[src/rtl/multicycle_ctrl.sv]
`default_nettype none
// ============================================================================
// Module   : multicycle_ctrl
// Purpose  : Main controller for the multicycle MIPS datapath. Sequences
//            fetch, decode, address, memory, execute and writeback steps.
//            Memory states wait on a ready handshake guarded by a wait-state
//            timeout. Unsupported opcodes and bus timeouts enter an absorbing
//            TRAP state and set sticky flags.
// Macro    : MULTICYCLE_CTRL_BNE_EN
//            When defined, adds the BNE opcode (000101) and its state.
//            When undefined, that opcode traps as illegal.
// Ports    : clk, reset (sync, active-high), opcode[5:0], zero, mem_ready
//            pc_en, iord, we_mem, ir_write, reg_dst, mem_to_reg, we_regf,
//            alu_src_a, alu_src_b[1:0], aluop[1:0], pc_src[1:0],
//            illegal, bus_error, state[STATE_W-1:0]
// Revision : 1.0  initial release
// ============================================================================
module multicycle_ctrl #(
  parameter int MEM_TIMEOUT = 16,
  parameter int STATE_W     = 4
) (
  input  logic               clk,
  input  logic               reset,
  input  logic [5:0]         opcode,
  input  logic               zero,
  input  logic               mem_ready,
  output logic               pc_en,
  output logic               iord,
  output logic               we_mem,
  output logic               ir_write,
  output logic               reg_dst,
  output logic               mem_to_reg,
  output logic               we_regf,
  output logic               alu_src_a,
  output logic [1:0]         alu_src_b,
  output logic [1:0]         aluop,
  output logic [1:0]         pc_src,
  output logic               illegal,
  output logic               bus_error,
  output logic [STATE_W-1:0] state
);

  localparam logic [5:0] OP_R    = 6'b000000;
  localparam logic [5:0] OP_LW   = 6'b100011;
  localparam logic [5:0] OP_SW   = 6'b101011;
  localparam logic [5:0] OP_BEQ  = 6'b000100;
  localparam logic [5:0] OP_ADDI = 6'b001000;
  localparam logic [5:0] OP_J    = 6'b000010;
`ifdef MULTICYCLE_CTRL_BNE_EN
  localparam logic [5:0] OP_BNE  = 6'b000101;
`endif

  localparam int CNT_W = (MEM_TIMEOUT > 0) ? $clog2(MEM_TIMEOUT + 1) : 1;
  localparam logic [CNT_W-1:0] CNT_MAX  = '1;
  localparam logic [CNT_W-1:0] TMO_LAST = (MEM_TIMEOUT > 0) ? CNT_W'(MEM_TIMEOUT - 1) : '0;

  typedef enum logic [3:0] {
    S_FETCH  = 4'd0,
    S_DECODE = 4'd1,
    S_MEMADR = 4'd2,
    S_MEMRD  = 4'd3,
    S_MEMWB  = 4'd4,
    S_MEMWR  = 4'd5,
    S_EXEC   = 4'd6,
    S_ALUWB  = 4'd7,
    S_BRANCH = 4'd8,
    S_ADDIEX = 4'd9,
    S_ADDIWB = 4'd10,
    S_JUMP   = 4'd11,
    S_TRAP   = 4'd12
`ifdef MULTICYCLE_CTRL_BNE_EN
    , S_BNE  = 4'd13
`endif
  } state_t;

  state_t           state_q, state_d;
  logic [CNT_W-1:0] cnt_q, cnt_d;
  logic             illegal_q, illegal_d;
  logic             bus_error_q, bus_error_d;
  logic             timeout_hit;
  logic             is_wait;

  // Last permitted waiting cycle with no ready; mem_ready takes priority.
  assign timeout_hit = (MEM_TIMEOUT != 0) && !mem_ready && (cnt_q == TMO_LAST);
  assign is_wait     = (state_q == S_FETCH) || (state_q == S_MEMRD) || (state_q == S_MEMWR);

  always_comb begin
    state_d     = state_q;
    illegal_d   = illegal_q;
    bus_error_d = bus_error_q;
    case (state_q)
      S_FETCH, S_MEMRD, S_MEMWR: begin
        if (mem_ready) begin
          state_d = (state_q == S_FETCH) ? S_DECODE :
                    (state_q == S_MEMRD) ? S_MEMWB  : S_FETCH;
        end else if (timeout_hit) begin
          state_d     = S_TRAP;
          bus_error_d = 1'b1;
        end
      end
      S_DECODE: begin
        case (opcode)
          OP_LW, OP_SW: state_d = S_MEMADR;
          OP_R:         state_d = S_EXEC;
          OP_BEQ:       state_d = S_BRANCH;
          OP_ADDI:      state_d = S_ADDIEX;
          OP_J:         state_d = S_JUMP;
`ifdef MULTICYCLE_CTRL_BNE_EN
          OP_BNE:       state_d = S_BNE;
`endif
          default: begin
            state_d   = S_TRAP;
            illegal_d = 1'b1;
          end
        endcase
      end
      // Only LW/SW reach MEMADR; the IR still holds the opcode.
      S_MEMADR: state_d = (opcode == OP_SW) ? S_MEMWR : S_MEMRD;
      S_EXEC:   state_d = S_ALUWB;
      S_ADDIEX: state_d = S_ADDIWB;
      S_TRAP:   state_d = S_TRAP;
      default:  state_d = S_FETCH;
    endcase

    // Counter runs only while lingering in a wait state; any transition or
    // a ready cycle (which always transitions) clears it.
    if (is_wait && (state_d == state_q)) begin
      cnt_d = (cnt_q == CNT_MAX) ? cnt_q : cnt_q + CNT_W'(1);
    end else begin
      cnt_d = '0;
    end
  end

  always_ff @(posedge clk) begin
    if (reset) begin
      state_q     <= S_FETCH;
      cnt_q       <= '0;
      illegal_q   <= 1'b0;
      bus_error_q <= 1'b0;
    end else begin
      state_q     <= state_d;
      cnt_q       <= cnt_d;
      illegal_q   <= illegal_d;
      bus_error_q <= bus_error_d;
    end
  end

  // Output decode. While reset is high, outputs look like FETCH with the
  // ready-gated enables forced low.
  state_t st_out;
  logic   ready_g;
  logic   pc_write;
  logic   branch;
`ifdef MULTICYCLE_CTRL_BNE_EN
  logic   branch_ne;
`endif

  assign st_out  = reset ? S_FETCH : state_q;
  assign ready_g = mem_ready & ~reset;

  always_comb begin
    iord       = 1'b0;
    we_mem     = 1'b0;
    ir_write   = 1'b0;
    reg_dst    = 1'b0;
    mem_to_reg = 1'b0;
    we_regf    = 1'b0;
    alu_src_a  = 1'b0;
    alu_src_b  = 2'b00;
    aluop      = 2'b00;
    pc_src     = 2'b00;
    pc_write   = 1'b0;
    branch     = 1'b0;
`ifdef MULTICYCLE_CTRL_BNE_EN
    branch_ne  = 1'b0;
`endif
    case (st_out)
      S_FETCH: begin
        alu_src_b = 2'b01;
        ir_write  = ready_g;
        pc_write  = ready_g;
      end
      S_DECODE: alu_src_b = 2'b11;
      S_MEMADR: begin
        alu_src_a = 1'b1;
        alu_src_b = 2'b10;
      end
      S_MEMRD: iord = 1'b1;
      S_MEMWB: begin
        mem_to_reg = 1'b1;
        we_regf    = 1'b1;
      end
      S_MEMWR: begin
        iord   = 1'b1;
        we_mem = 1'b1;
      end
      S_EXEC: begin
        alu_src_a = 1'b1;
        aluop     = 2'b10;
      end
      S_ALUWB: begin
        reg_dst = 1'b1;
        we_regf = 1'b1;
      end
      S_BRANCH: begin
        alu_src_a = 1'b1;
        aluop     = 2'b01;
        pc_src    = 2'b01;
        branch    = 1'b1;
      end
      S_ADDIEX: begin
        alu_src_a = 1'b1;
        alu_src_b = 2'b10;
      end
      S_ADDIWB: we_regf = 1'b1;
      S_JUMP: begin
        pc_src   = 2'b10;
        pc_write = 1'b1;
      end
`ifdef MULTICYCLE_CTRL_BNE_EN
      S_BNE: begin
        alu_src_a = 1'b1;
        aluop     = 2'b01;
        pc_src    = 2'b01;
        branch_ne = 1'b1;
      end
`endif
      default: ;
    endcase
  end

`ifdef MULTICYCLE_CTRL_BNE_EN
  assign pc_en = pc_write | (branch & zero) | (branch_ne & ~zero);
`else
  assign pc_en = pc_write | (branch & zero);
`endif

  logic [3:0] state_bits;
  assign state_bits = state_q;
  assign state      = STATE_W'(state_bits);
  assign illegal    = illegal_q;
  assign bus_error  = bus_error_q;

endmodule
`default_nettype wire

[config.mk]
export PLATFORM = ihp-sg13g2
export DESIGN_NAME = multicycle_ctrl
export DESIGN_NICKNAME = d
export VERILOG_FILES = /design/src/rtl/multicycle_ctrl.sv
export SDC_FILE = /design/constraint.sdc
export NUM_CORES = 1
export LEC_CHECK = 0
export ABC_CLOCK_PERIOD_IN_PS = 1300
export BUFFER_PORTS_ARGS = -buffer_cell sg13g2_buf_2
export CAP_MARGIN = 20
export CELL_PAD_IN_SITES_DETAIL_PLACEMENT = 0
export CELL_PAD_IN_SITES_GLOBAL_PLACEMENT = 1
export CORE_AREA = 20 20 88 91
export CTS_BUF_LIST = sg13g2_buf_2
export DETAILED_ROUTE_END_ITERATION = 6
export DIE_AREA = 0 0 108 111
export PLACE_DENSITY = 0.85
export SYNTH_ARGS = -nofsm -noshare
export SYNTH_HDL_FRONTEND = slang
export SYNTH_SLANG_ARGS = --single-unit
[constraint.sdc]
create_clock -name clk -period 1.3 [get_ports clk]
set_input_delay 0.195 -clock clk [delete_from_list [all_inputs] [get_ports clk]]
set_output_delay 0.195 -clock clk [all_outputs]
set_load 0.01 [all_outputs]
Yosys cells after proc, flatten, opt, wreduce, memory -nomap -nowiden
Index checks and enable logic that the tools add are counted.
W data, S select, Z words.
{ "totals": {"ff_bits": 11, "in_bits": 10, "output_inout_bits": 20, "word_cells": 76} }
{ "op_classes": {"n_addsub": 1, "eq_ne": 26, "n_mux": 20, "n_bitwise": 7, "reduce_logical": 18} }
{ "ops": {"columns": ["operator", "count"], "rows": [
  ["$eq A4 B3 Y1 const B", 6],
  ["$eq A4 B4 Y1 const B", 6],
  ["$pmux W4 S6", 1],
  ["$pmux W4 S5", 1],
  ["$eq A4 B2 Y1 const B", 4],
  ["$eq A6 B6 Y1 const B", 2],
  ["$mux W4", 3],
  ["$mux W3", 3],
  ["$eq A4 B1 Y1 const B", 2],
  ["$logic_not A4 Y1", 2],
  ["$mux W1", 8],
  ["$pmux W2 S2", 2],
  ["$reduce_or A2 Y1", 4],
  ["$eq A6 B2 Y1 const B", 1],
  ["$eq A6 B3 Y1 const B", 1],
  ["$eq A6 B4 Y1 const B", 1],
  ["$logic_not A6 Y1", 1],
  ["$pmux W2 S3", 1],
  ["$reduce_or A3 Y1", 2],
  ["$reduce_or A6 Y1", 1],
  ["$add A5 B1 Y5 const B", 1],
  ["$eq A5 B4 Y1 const B", 1],
  ["$eq A5 B5 Y1 const B", 1],
  ["$eq A4 B4 Y1", 1],
  ["10 further kinds", 16]
]} }

Longest topological paths before layout
Gate-level depths: netlist (run 1).
{ "depth": {"depth_word": 9, "mapped_depth": 6, "ltp_nobuf": 5} }

Least setup slack after synthesis (run 1)
No wires, ideal clock.
{ "synth_path": {"path_kind": "reg2out", "start": "reg state_q[3], in the netlist state[3]", "end": "out pc_src[0]", "t_arrival_ns": 0.908, "t_required_ns": 1.105, "path_slack_ns": 0.197, "stages_incl_launch_ff": 6, "n_path_buf": 3, "path_cell_list": "dfrbpq_1 buf_2 buf_2 nand2_1 nor4_1 buf_1"} }
{ "synth_via": {"elab_chain_cells": 3, "elab_cells_between_ends": 4, "classes_between": "eq/ne: 2; mux: 2"} }
{ "synth_lines": {"columns": ["item", "line", "source"], "rows": [
  ["start, declared", "76", "state_t state_q, state_d;"],
  ["start signal, assigned", "141", "state_q <= state_d;"],
  ["$mux W4 *", "158", "assign st_out = reset ? S_FETCH : state_q;"],
  ["$eq A4 B4 Y1", "177", "case (st_out)"],
  ["$pmux W2 S2 *", "177", null],
  ["end, declared", "37", "output logic [1:0] pc_src,"]
]} }
Every way passes the cells marked *; elsewhere a longest branch is shown, timed or not.

Final worst setup path (run 1)
{ "layout_path": {"start": "reg state_q[0], in the netlist state[0]", "end": "out we_regf"} }
{ "layout_via": {"elab_chain_cells": 4, "elab_cells_between_ends": 6, "classes_between": "eq/ne: 3; mux: 2; reduce/logical: 1"} }
{ "layout_lines": {"columns": ["item", "line", "source"], "rows": [
  ["$mux W4 *", "158", null],
  ["$eq A4 B4 Y1 / $eq A4 B3 Y1 (equally long branches)", "177", null],
  ["$reduce_or A3 Y1 (no source line) *", null, null],
  ["$mux W1 *", "177", null],
  ["end, declared", "33", "output logic we_regf,"]
]} }
Marks and branches as above.

==> results.toml, run 1 <==
[run_status]
run_status = "completed"

[finish]
antennaDiodeCount = 0
final_nets = 190
fillCellCount = 305
post-route-util_pct = 46.2
post_route_cells_drive_above_1_share_pct = 27.4
stdcell_count = 179
area_growth_pct = 19.8

[cts]
tritoncts_num_sinks = 11
hold_buffer_count_at_cts = 0
clk_latency_ns = 0.17
tritoncts = "done"
h-tree-depth = 1
tritoncts.num_buffers = 3
cts_root_buf = "sg13g2_buf_2"
path_clk_slew_ns = 0.07
ctsLongestPathBuffers = 2

[synth]
syn-instance-count = 136
yosysSeqAreaShare_pct = 30.3
syn-mean-instance-area_sq_um = 13.1
post_synth_main_area_contributors = "sg13g2_dfrbpq_1 30%, sg13g2_a21oi_1 7.2%, sg13g2_nor2_1 6.1%, sg13g2_o21ai_1 5.1%, sg13g2_and3_1 5.0%"
synth-warning-count = 1
synthesis.area_sq_um = 1780
yosysTopAreaCell = "sg13g2_dfrbpq_1"
netlist-cell-type-count = 32
synth-seq-cells = 11
ys_dominant_reg_cell = "sg13g2_dfrbpq_1"
synth_top_area_share_pct = 30.3

[global_route]
number_of_global_route_vias_before_repair = 1048
gr-total-overflow = 0
gr-usage-all-layers_pct = 4.70
grt_antenna_before_repair = 0
grt_first_pass_wirelength_mm = 6.48
maximum_number_of_pins_on_one_net_before_global_route_repair = 9

[sta]
drv_fanout = 0
rsz0062_at_grt = "no"
finalMaxSlewViolations = 0
max_slew.worst_pin.slew_ns = 0.203
report.final.hold_viol_count = 0
period_minus_slack_ns = 1.20
max_slew_margin_pct = 91.9
finalSetupViolations = 0
hold-worst-slack_ns = 0.302
fin_tns_setup_ns = 0
finalClockSkew_ns = 0.00282
fmax_ghz = 0.835
final.period_utilization_pct = 92.1

[power]
power.share.sequential_pct = 57.3
switching_power_w = 0.000237
intPower_w = 0.000662
power_per_cell_area_nw_per_um2 = 422
vdd_drop_max_v = 0.00215
p_leak_nw = 159
share_comb_of_total_power_pct = 29.0
switching_share_pct = 26.4
p_clk_share_pct = 13.7

[drt]
antenna_left = 0
drc = 0
wl_per_instance_um = 22.0
drt-metal2-wl_mm = 2.17
detail_route.wirelength_mm = 3.94
first_drt_pass_iteration_count = 4
dr_wl_metal3_mm = 1.66
metal4WireLength_um = 120
detailroute.via_count = 1043
top_layer_used = "Metal4"
drt_first_iter_violations = 83
via_per_inst = 5.83

[die]
placeableCoreArea_sq_um = 4600
n_tap_cell = 0
floorplan.die.width_um = 108
initial_core_util_pct = 38.6
design.portCount = 30
floorplan.die_area_sq_um = 12000
fp-row-count = 18
die_height_um = 111

[placement]
dp_hpwl_mm = 3.26
post-place-cells = 175
io_buffers = 29
place.gp.congestion = 0.527

[setup_path]
critical_path_peak_fanout = 8
criticalPathCategory = "flip-flop to primary output"
worstSetupEndpointType = "primary output"
cp.arrival_ns = 1.00
timing.critical_path.from_type = "flip-flop"
required_ns = 1.11

[worst_hold_path]
min_path_type = "input pin to flip-flop"

[flow_run]
maxCapViolations = 0
==> Yosys cell counts, drive strengths merged (2+ instances only) <==
library cell and count:
a21oi 16, a221oi 3, and2 5, and3 7, buf 9, dfrbpq 11, inv 6, nand2 8
nand2b 3, nand3 4, nand3b 2, nor2 15, nor2b 7, nor3 9, nor4 4, o21ai 10
or2 6, xnor2 2, xor2 2
==> cell type report <==
class	count	area (sq um)	area share (%)
Inverter	6	34.5	1.62
Multi-Input combinational cell	109	1100	51.5
Clock inverter	1	5.44	0.256
Sequential cell	11	544	25.6
Timing Repair Buffer	38	341	16.0
Tie cell	11	79.8	3.75
Clock buffer	3	27.2	1.28
==> power by group through the flow <==
stage | combinational, W | sequential [W] | clock (W)
after floorplan | 0.000185 | 0.000516 | 0
after global placement | 0.000251 | 0.000519 | 0
after detailed placement | 0.000252 | 0.000520 | 0
after CTS | 0.000255 | 0.000511 | 0.000129
after global routing | 0.000291 | 0.000516 | 0.000146
final | 0.000260 | 0.000515 | 0.000123
==> per-layer routing <==
metal	up-vias	GRT usage [%]
Metal2	469	12.9
Metal3	18	6.85
Metal4	0	0
Metal5	-	0
Metal1	556	-
==> what timing repair did <==
| item | 4_1_cts | 5_1_grt |
|---|---|---|
| setup buffers | 0 | 0 |
| endpoints found under the setup margin | 2 | 7 |
| resized for setup | 2 | 10 |
==> critical path: stages (launching register included) <==
cell	delay, ns
sg13g2_dfrbpq_2	0.24
sg13g2_buf_4	0.13
sg13g2_xnor2_1	0.11
sg13g2_nand3b_1	0.10
sg13g2_o21ai_1	0.05
sg13g2_nor2b_1	0.11
sg13g2_buf_2	0.09
==> cells in the final DEF, fill, tap and decap left out <==
master / n
sg13g2_nand2_2: 2
sg13g2_nand2_1: 6
sg13g2_a21o_1: 1
sg13g2_buf_4: 1
sg13g2_nand3_1: 4
sg13g2_inv_2: 1
sg13g2_nor2b_1: 5
sg13g2_o21ai_1: 10
sg13g2_dfrbpq_1: 8
sg13g2_nor4_1: 3
sg13g2_buf_1: 5
sg13g2_nor2_1: 15
sg13g2_or4_1: 1
sg13g2_a21oi_1: 14
sg13g2_or2_2: 1
sg13g2_or3_1: 1
sg13g2_and3_1: 7
sg13g2_nand3b_1: 2
sg13g2_a21oi_2: 2
sg13g2_xnor2_1: 2
sg13g2_nor4_2: 1
sg13g2_nor3_1: 8
sg13g2_inv_1: 6
sg13g2_dfrbpq_2: 3
sg13g2_a221oi_1: 3
sg13g2_and2_1: 5
sg13g2_or2_1: 5
sg13g2_buf_2: 35
sg13g2_mux2_1: 1
sg13g2_nor3_2: 1
sg13g2_nor2b_2: 2
sg13g2_tiehi: 11
sg13g2_nand2b_1: 3
sg13g2_nand4_1: 1
sg13g2_xor2_1: 2
sg13g2_a22oi_1: 1
==> path summary, 6_finish.rpt <==
kind                   end  startpoint  cells past startpoint  slack [ns]
setup reg to reg  state[3]    cnt_q[0]                      5        0.16
hold / removal    state[3]       reset                      4        0.30
hold reg to reg    illegal     illegal                      2        0.30
setup / recovery   we_regf    state[0]                      6        0.10
==> metrics by stage <==
| stage | setup slack [ns] | total power (W) | instance area [sq um] |
|---|---|---|---|
| floorplan | 0.197 | 0.000701 | 1850 |
| global placement | 0.189 | 0.000770 | 2050 |
| detailed placement | 0.177 | 0.000771 | 2050 |
| CTS | 0.0179 | 0.000895 | 2090 |
| global route | 0.00819 | 0.000954 | 2130 |
| finish | 0.103 | 0.000899 | 2130 |
==> sequential cells by signal (all words and copies together), names as in the netlist <==
register   count
illegal        1
state          4
bus_error      1
cnt_q          5
==> cells by family (layout without fill, tap and decap cells) <==
logic type | Yosys count | count (layout) | share of synthesized area (%)
other | 1 | 11 | 0.409
muxes | 1 | 1 | 1.02
and+or+nand+nor | 73 | 73 | 38.3
AOI/OAI and AO/OA | 31 | 31 | 17.7
DFF | 11 | 11 | 30.3
buffers and inverters | 15 | 48 | 8.99
xor gates and xnor gates | 4 | 4 | 3.27
(Power assumes the default switching activity.)
==> run 2: changes to the inputs <==
- ABC_CLOCK_PERIOD_IN_PS: 1300 -> 1000
- CORE_AREA: 20 20 88 91 -> 20 20 91 94
- DIE_AREA: 0 0 108 111 -> 0 0 111 114
- PLACE_DENSITY: 0.85 -> 0.82
- REMOVE_ABC_BUFFERS: default -> 1
- clock period: 1.3 -> 1 ns (I/O delays scaled with it)
==> run 2 against run 1 <==
Against the previous run:
- the run now ends with setup timing unresolved
- global-route usage grew 0.60 points
- worst setup slack lost 0.24 ns
- sequential cell count is the same
- critical endpoint is now cnt_q[1]
- highest routed layer unchanged
==> results.toml, run 2 (same netlist as run 1, synthesis figures left out) <==
[run_status]
run_status = "finished, violations left"
failed_checks = "setup timing"

[finish]
layout_commonest_cell = "sg13g2_buf_2"
fillCellCount = 274
mostFrequentLayoutCells = "44 x sg13g2_buf_2, 38 x sg13g2_buf_1, 12 x sg13g2_nor2_1, 11 x sg13g2_a21oi_1, 11 x sg13g2_tiehi"
largest_register_ff_count = 5
antennaDiodeCount = 0
final_nets = 238
area_growth_pct = 52.3
stdcell_count = 227
max_flop_register = "cnt_q"
post_route_cells_drive_above_1_share_pct = 37.0

[setup_path]
cp.arrival_ns = 1.20
timing.critical_path.from_type = "flip-flop"
cp_num_buf_inv = 2
worst_path_dominant_cell_family = "simple AND/OR/NAND/NOR gates"
crit_chain = "buf_2, buf_1, nor2b_2, and3_1, a22oi_1, a21oi_2, and3_1"
cp_slowest_stage_delay_ns = 0.22
worst_path_max_delay_cell = "sg13g2_dfrbpq_2"
criticalPathCategory = "flip-flop to flip-flop"
critical-path-top-cell-by-count = "sg13g2_and3_1"
worstSetupEndpointType = "flip-flop"
critical_path_peak_fanout = 4
required_ns = 1.05

[drt]
antenna_left = 0
top_layer_used = "Metal4"
via_per_inst = 5.55
wl_per_instance_um = 21.6
detailroute.via_count = 1259
drt_first_iter_violations = 107
drc = 0
metal4WireLength_um = 278
detail_route.wirelength_mm = 4.89
dr_wl_metal3_mm = 1.70
drt-metal2-wl_mm = 2.92
first_drt_pass_iteration_count = 4

[global_route]
number_of_global_route_vias_before_repair = 1264
gr-usage-all-layers_pct = 5.31
gr-total-overflow = 0
grt_first_pass_wirelength_mm = 7.67
maximum_number_of_pins_on_one_net_before_global_route_repair = 8
grt_antenna_before_repair = 0

[placement]
dp_slack_ns = -0.0471
post-place-cells = 203
io_buffers = 29
place.gp.congestion = 0.527
dp_hpwl_mm = 3.52

[sta]
report.final.hold_viol_count = 0
final.period_utilization_pct = 114
drv_fanout = 0
finalClockSkew_ns = 0.00951
finalSetupViolations = 18
fmax_ghz = 0.876
period_minus_slack_ns = 1.14
rsz0062_at_grt = "yes"
finalMaxSlewViolations = 0
max_slew_margin_pct = 92.8
max_slew.worst_pin.slew_ns = 0.180
setup_ws_ns = -0.142

[die]
design.portCount = 30
floorplan.die.width_um = 111
initial_core_util_pct = 37.0
fp-row-count = 18
floorplan.die_area_sq_um = 12700
placeableCoreArea_sq_um = 4800
die_height_um = 114
n_tap_cell = 0

[power]
switching_power_w = 0.000373
p_clk_share_pct = 12.0
share_comb_of_total_power_pct = 38.5
power.share.sequential_pct = 49.5
switching_share_pct = 27.7
vdd_drop_max_v = 0.00520
power_per_cell_area_nw_per_um2 = 498
intPower_w = 0.000975
p_leak_nw = 148

[cts]
tritoncts_num_sinks = 11
cts_root_buf = "sg13g2_buf_2"
tritoncts.num_buffers = 3
clk_latency_ns = 0.17
ctsLongestPathBuffers = 2
h-tree-depth = 1
path_clk_slew_ns = 0.07
tritoncts = "done"

[flow_run]
maxCapViolations = 0

[worst_hold_path]
min_path_type = "input pin to flip-flop"
[run 2: changes by cell type in the layout (fill, tap and decap cells not counted), sizes merged]
cell / delta
buf: +48
[run 2: worst register-to-register path, stage by stage, from the launching register on]
cell             delay, ns
sg13g2_dfrbpq_2       0.22
sg13g2_buf_2          0.09
sg13g2_buf_1          0.08
sg13g2_nor2b_2        0.13
sg13g2_and3_1         0.14
sg13g2_a22oi_1        0.12
sg13g2_a21oi_2        0.11
sg13g2_and3_1         0.13
[run 2: power groups by stage]
stage,clock [W],combinational [W],sequential (W)
detailed placement,0,0.000374,0.000673
CTS,0.000165,0.000435,0.000662
global route,0.000187,0.000564,0.000668
floorplan,0,0.000183,0.000691
global placement,0,0.000368,0.000669
finish,0.000162,0.000519,0.000667
[run 2: cell type report]
| cell class | instances | area, sq um | area share (%) |
|---|---|---|---|
| clock inverter | 1 | 5.44 | 0.201 |
| sequential | 11 | 550 | 20.3 |
| multi-input combinational | 109 | 1180 | 43.5 |
| inverter | 6 | 39.9 | 1.48 |
| tie | 11 | 79.8 | 2.95 |
| clock buffer | 3 | 27.2 | 1.01 |
| timing repair buffer | 86 | 826 | 30.5 |
[run 2: layer usage]
| metal | vias up | global-route usage, % |
|---|---|---|
| Metal5 | - | 0 |
| Metal4 | 0 | 0.354 |
| Metal3 | 44 | 7.01 |
| Metal2 | 565 | 15.1 |
| Metal1 | 650 | - |
[run 2: worst paths after layout]
path | startpoint | end | slack, ns | depth (start not counted)
setup reg to reg | state[0] | cnt_q[1] | -0.14 | 7
setup / recovery | state[0] | cnt_q[1] | -0.14 | 7
hold / removal | reset | state[0] | 0.14 | 2
hold reg to reg | illegal | illegal | 0.31 | 2
[run 2: repair_timing]
item | in CTS | in global routing
resized for setup | 22 | 32
hold buffers | 0 | 0
setup buffers | 20 | 3
hold endpoints to repair | 0 | 0
pin swaps | 13 | 16
endpoints found under the setup margin | 20 | 23
gates cloned | 0 | 0
[run 2: through the flow]
step | setup TNS (ns) | util (%) | power [W] | hold slack, ns | area (sq um)
finish | -1.45 | 56.3 | 0.00135 | 0.142 | 2710
detailed placement | -0.175 | 47.1 | 0.00105 | 0.294 | 2260
global route | -2.79 | 56.3 | 0.00142 | 0.138 | 2710
CTS | -1.14 | 52.6 | 0.00126 | 0.143 | 2520
global placement | 0 | 47.1 | 0.00104 | 0.288 | 2260
floorplan | -0.285 | - | 0.000874 | 0.203 | 1720
==> run 3: changes to the inputs <==
- CAP_MARGIN: 20 -> default
- CORE_AREA: 20 20 91 94 -> 20 20 103 106
- DIE_AREA: 0 0 111 114 -> 0 0 123 126
- PLACE_DENSITY: 0.82 -> 0.64
==> run 3 against run 2 <==
Against the previous run:
- the flow still finishes with violations (setup timing)
- fmax rose by 1.4%
- worst setup slack better by 0.016 ns
- first-iteration DRC count is 34% lower
- sequential power shrank 1%
- critical path depth decreased by 1
==> results.toml, run 3 (same netlist as run 1, synthesis figures left out) <==
[placement]
dp_hpwl_mm = 3.91
dp_slack_ns = -0.0189
post-place-cells = 208
place.gp.congestion = 0.510
io_buffers = 29

[sta]
drv_fanout = 0
finalSetupViolations = 18
report.final.hold_viol_count = 0
rsz0062_at_grt = "yes"
finalMaxSlewViolations = 0
final.period_utilization_pct = 113
max_slew_margin_pct = 91.8
max_slew.worst_pin.slew_ns = 0.206
period_minus_slack_ns = 1.13
finalClockSkew_ns = 0.00442
setup_ws_ns = -0.126
fmax_ghz = 0.888

[setup_path]
worst_path_max_delay_cell = "sg13g2_dfrbpq_2"
worstSetupEndpointType = "primary output"
rr_endpoint = "cnt_q[0]"
crit_chain = "buf_1, nor2b_2, and2_1, buf_1, nor2b_2, buf_2"
register_to_register_setup_slack_ns = -0.12
criticalPathCategory = "flip-flop to primary output"
critical_path_peak_fanout = 4
cp_slowest_stage_delay_ns = 0.22
required_ns = 0.85
cp.arrival_ns = 0.98
reg2reg_depth = 7
reg2reg_from = "state[0]"
timing.critical_path.from_type = "flip-flop"

[finish]
stdcell_count = 232
largest_register_ff_count = 5
layout_commonest_cell = "sg13g2_buf_1"
post_route_cells_drive_above_1_share_pct = 31.5
max_flop_register = "cnt_q"
mostFrequentLayoutCells = "46 x sg13g2_buf_1, 41 x sg13g2_buf_2, 13 x sg13g2_a21oi_1, 12 x sg13g2_nor2_1, 11 x sg13g2_tiehi"
antennaDiodeCount = 0
area_growth_pct = 49.0
final_nets = 243
fillCellCount = 466

[die]
floorplan.die.width_um = 123
initial_core_util_pct = 25.9
die_height_um = 126
floorplan.die_area_sq_um = 15500
design.portCount = 30
fp-row-count = 22
n_tap_cell = 0
placeableCoreArea_sq_um = 6870

[worst_hold_path]
min_delay_worst_endpoint = "illegal"
hold_depth = 3
min_path_type = "input pin to flip-flop"
holdCritStartpoint = "opcode[4]"

[cts]
tritoncts_num_sinks = 11
tritoncts = "done"
h-tree-depth = 1
tritoncts.num_buffers = 3
cts_root_buf = "sg13g2_buf_2"
ctsLongestPathBuffers = 2
clk_latency_ns = 0.17
path_clk_slew_ns = 0.07
hold_buffer_count_at_cts = 0

[power]
switching_share_pct = 27.2
share_comb_of_total_power_pct = 37.8
power.share.sequential_pct = 49.9
intPower_w = 0.000959
p_leak_nw = 274
power_per_cell_area_nw_per_um2 = 498
vdd_drop_max_v = 0.00407
switching_power_w = 0.000358
p_clk_share_pct = 12.2

[drt]
antenna_left = 0
first_drt_pass_iteration_count = 4
via_per_inst = 5.44
detailroute.via_count = 1263
detail_route.wirelength_mm = 4.98
drt_first_iter_violations = 71
wl_per_instance_um = 21.5
drc = 0

[run_status]
failed_checks = "setup timing"
run_status = "finished, violations left"

[global_route]
number_of_global_route_vias_before_repair = 1271
gr-total-overflow = 0
gr-usage-all-layers_pct = 4.42
maximum_number_of_pins_on_one_net_before_global_route_repair = 9
grt_first_pass_wirelength_mm = 7.83
grt_antenna_before_repair = 0

[flow_run]
maxCapViolations = 0
[run 3: worst max-delay path by stage]
stage | to | slack (ns) | start | cells after the start
CTS | alu_src_a | -0.12 | state[0] | 6
global route | we_regf | -0.22 | state[1] | 6
floorplan | cnt_q[1] | -0.08 | state[0] | 5
detailed placement | pc_en | -0.02 | state[1] | 7
global placement | state[2] | -0.009 | state[1] | 6
finish | iord | -0.13 | state[0] | 6
[run 3: power groups by stage]
| stage | Combinational, W | Sequential (W) | Clock, W |
|---|---|---|---|
| 6_report | 0.000498 | 0.000658 | 0.000161 |
| 5_1_grt | 0.000545 | 0.000659 | 0.000191 |
| 4_1_cts | 0.000457 | 0.000657 | 0.000176 |
| 3_5_place_dp | 0.000410 | 0.000666 | 0 |
| 3_3_place_gp | 0.000411 | 0.000664 | 0 |
| 2_1_floorplan | 0.000183 | 0.000691 | 0 |
[run 3: repair_timing]
item                       4_1_cts  5_1_grt
resized for setup               16       20
pin swaps                        7       12
setup buffers                   18        7
setup endpoints to repair       20       24
[run 3: routing by layer]
metal	up-vias	routed length, um	GRT usage, %
Metal1	663	-	-
Metal2	567	2980	12.5
Metal3	33	1810	6.03
Metal4	0	189	0.124
Metal5	-	0	0
[run 3: area by class of cell]
| type | count | area, sq um | area share (%) |
|---|---|---|---|
| Timing Repair Buffer | 91 | 826 | 31.2 |
| Inverter | 6 | 36.3 | 1.37 |
| Sequential cell | 11 | 548 | 20.7 |
| Multi-Input combinational cell | 109 | 1120 | 42.5 |
| Clock inverter | 1 | 5.44 | 0.206 |
| Clock buffer | 3 | 27.2 | 1.03 |
| Tie cell | 11 | 79.8 | 3.02 |
[run 3: stage by stage]
stage | hold WS [ns] | power (W) | cell area, sq um | setup TNS, ns | util (%)
after detailed placement | 0.283 | 0.00108 | 2310 | -0.0389 | 33.6
final | 0.255 | 0.00132 | 2650 | -1.22 | 38.6
after CTS | 0.237 | 0.00129 | 2530 | -1.18 | 36.8
after global routing | 0.253 | 0.00139 | 2650 | -3.09 | 38.6
after global placement | 0.279 | 0.00108 | 2310 | -0.00938 | 33.6
after floorplan | 0.203 | 0.000874 | 1720 | -0.285 | -
[run 3: worst max-delay path: cells and delay by family, from the launching register on]
kind,cells,cell delay (ns)
buffers and inverters,3,0.25
and+or+nand+nor,3,0.33
DFF,1,0.22
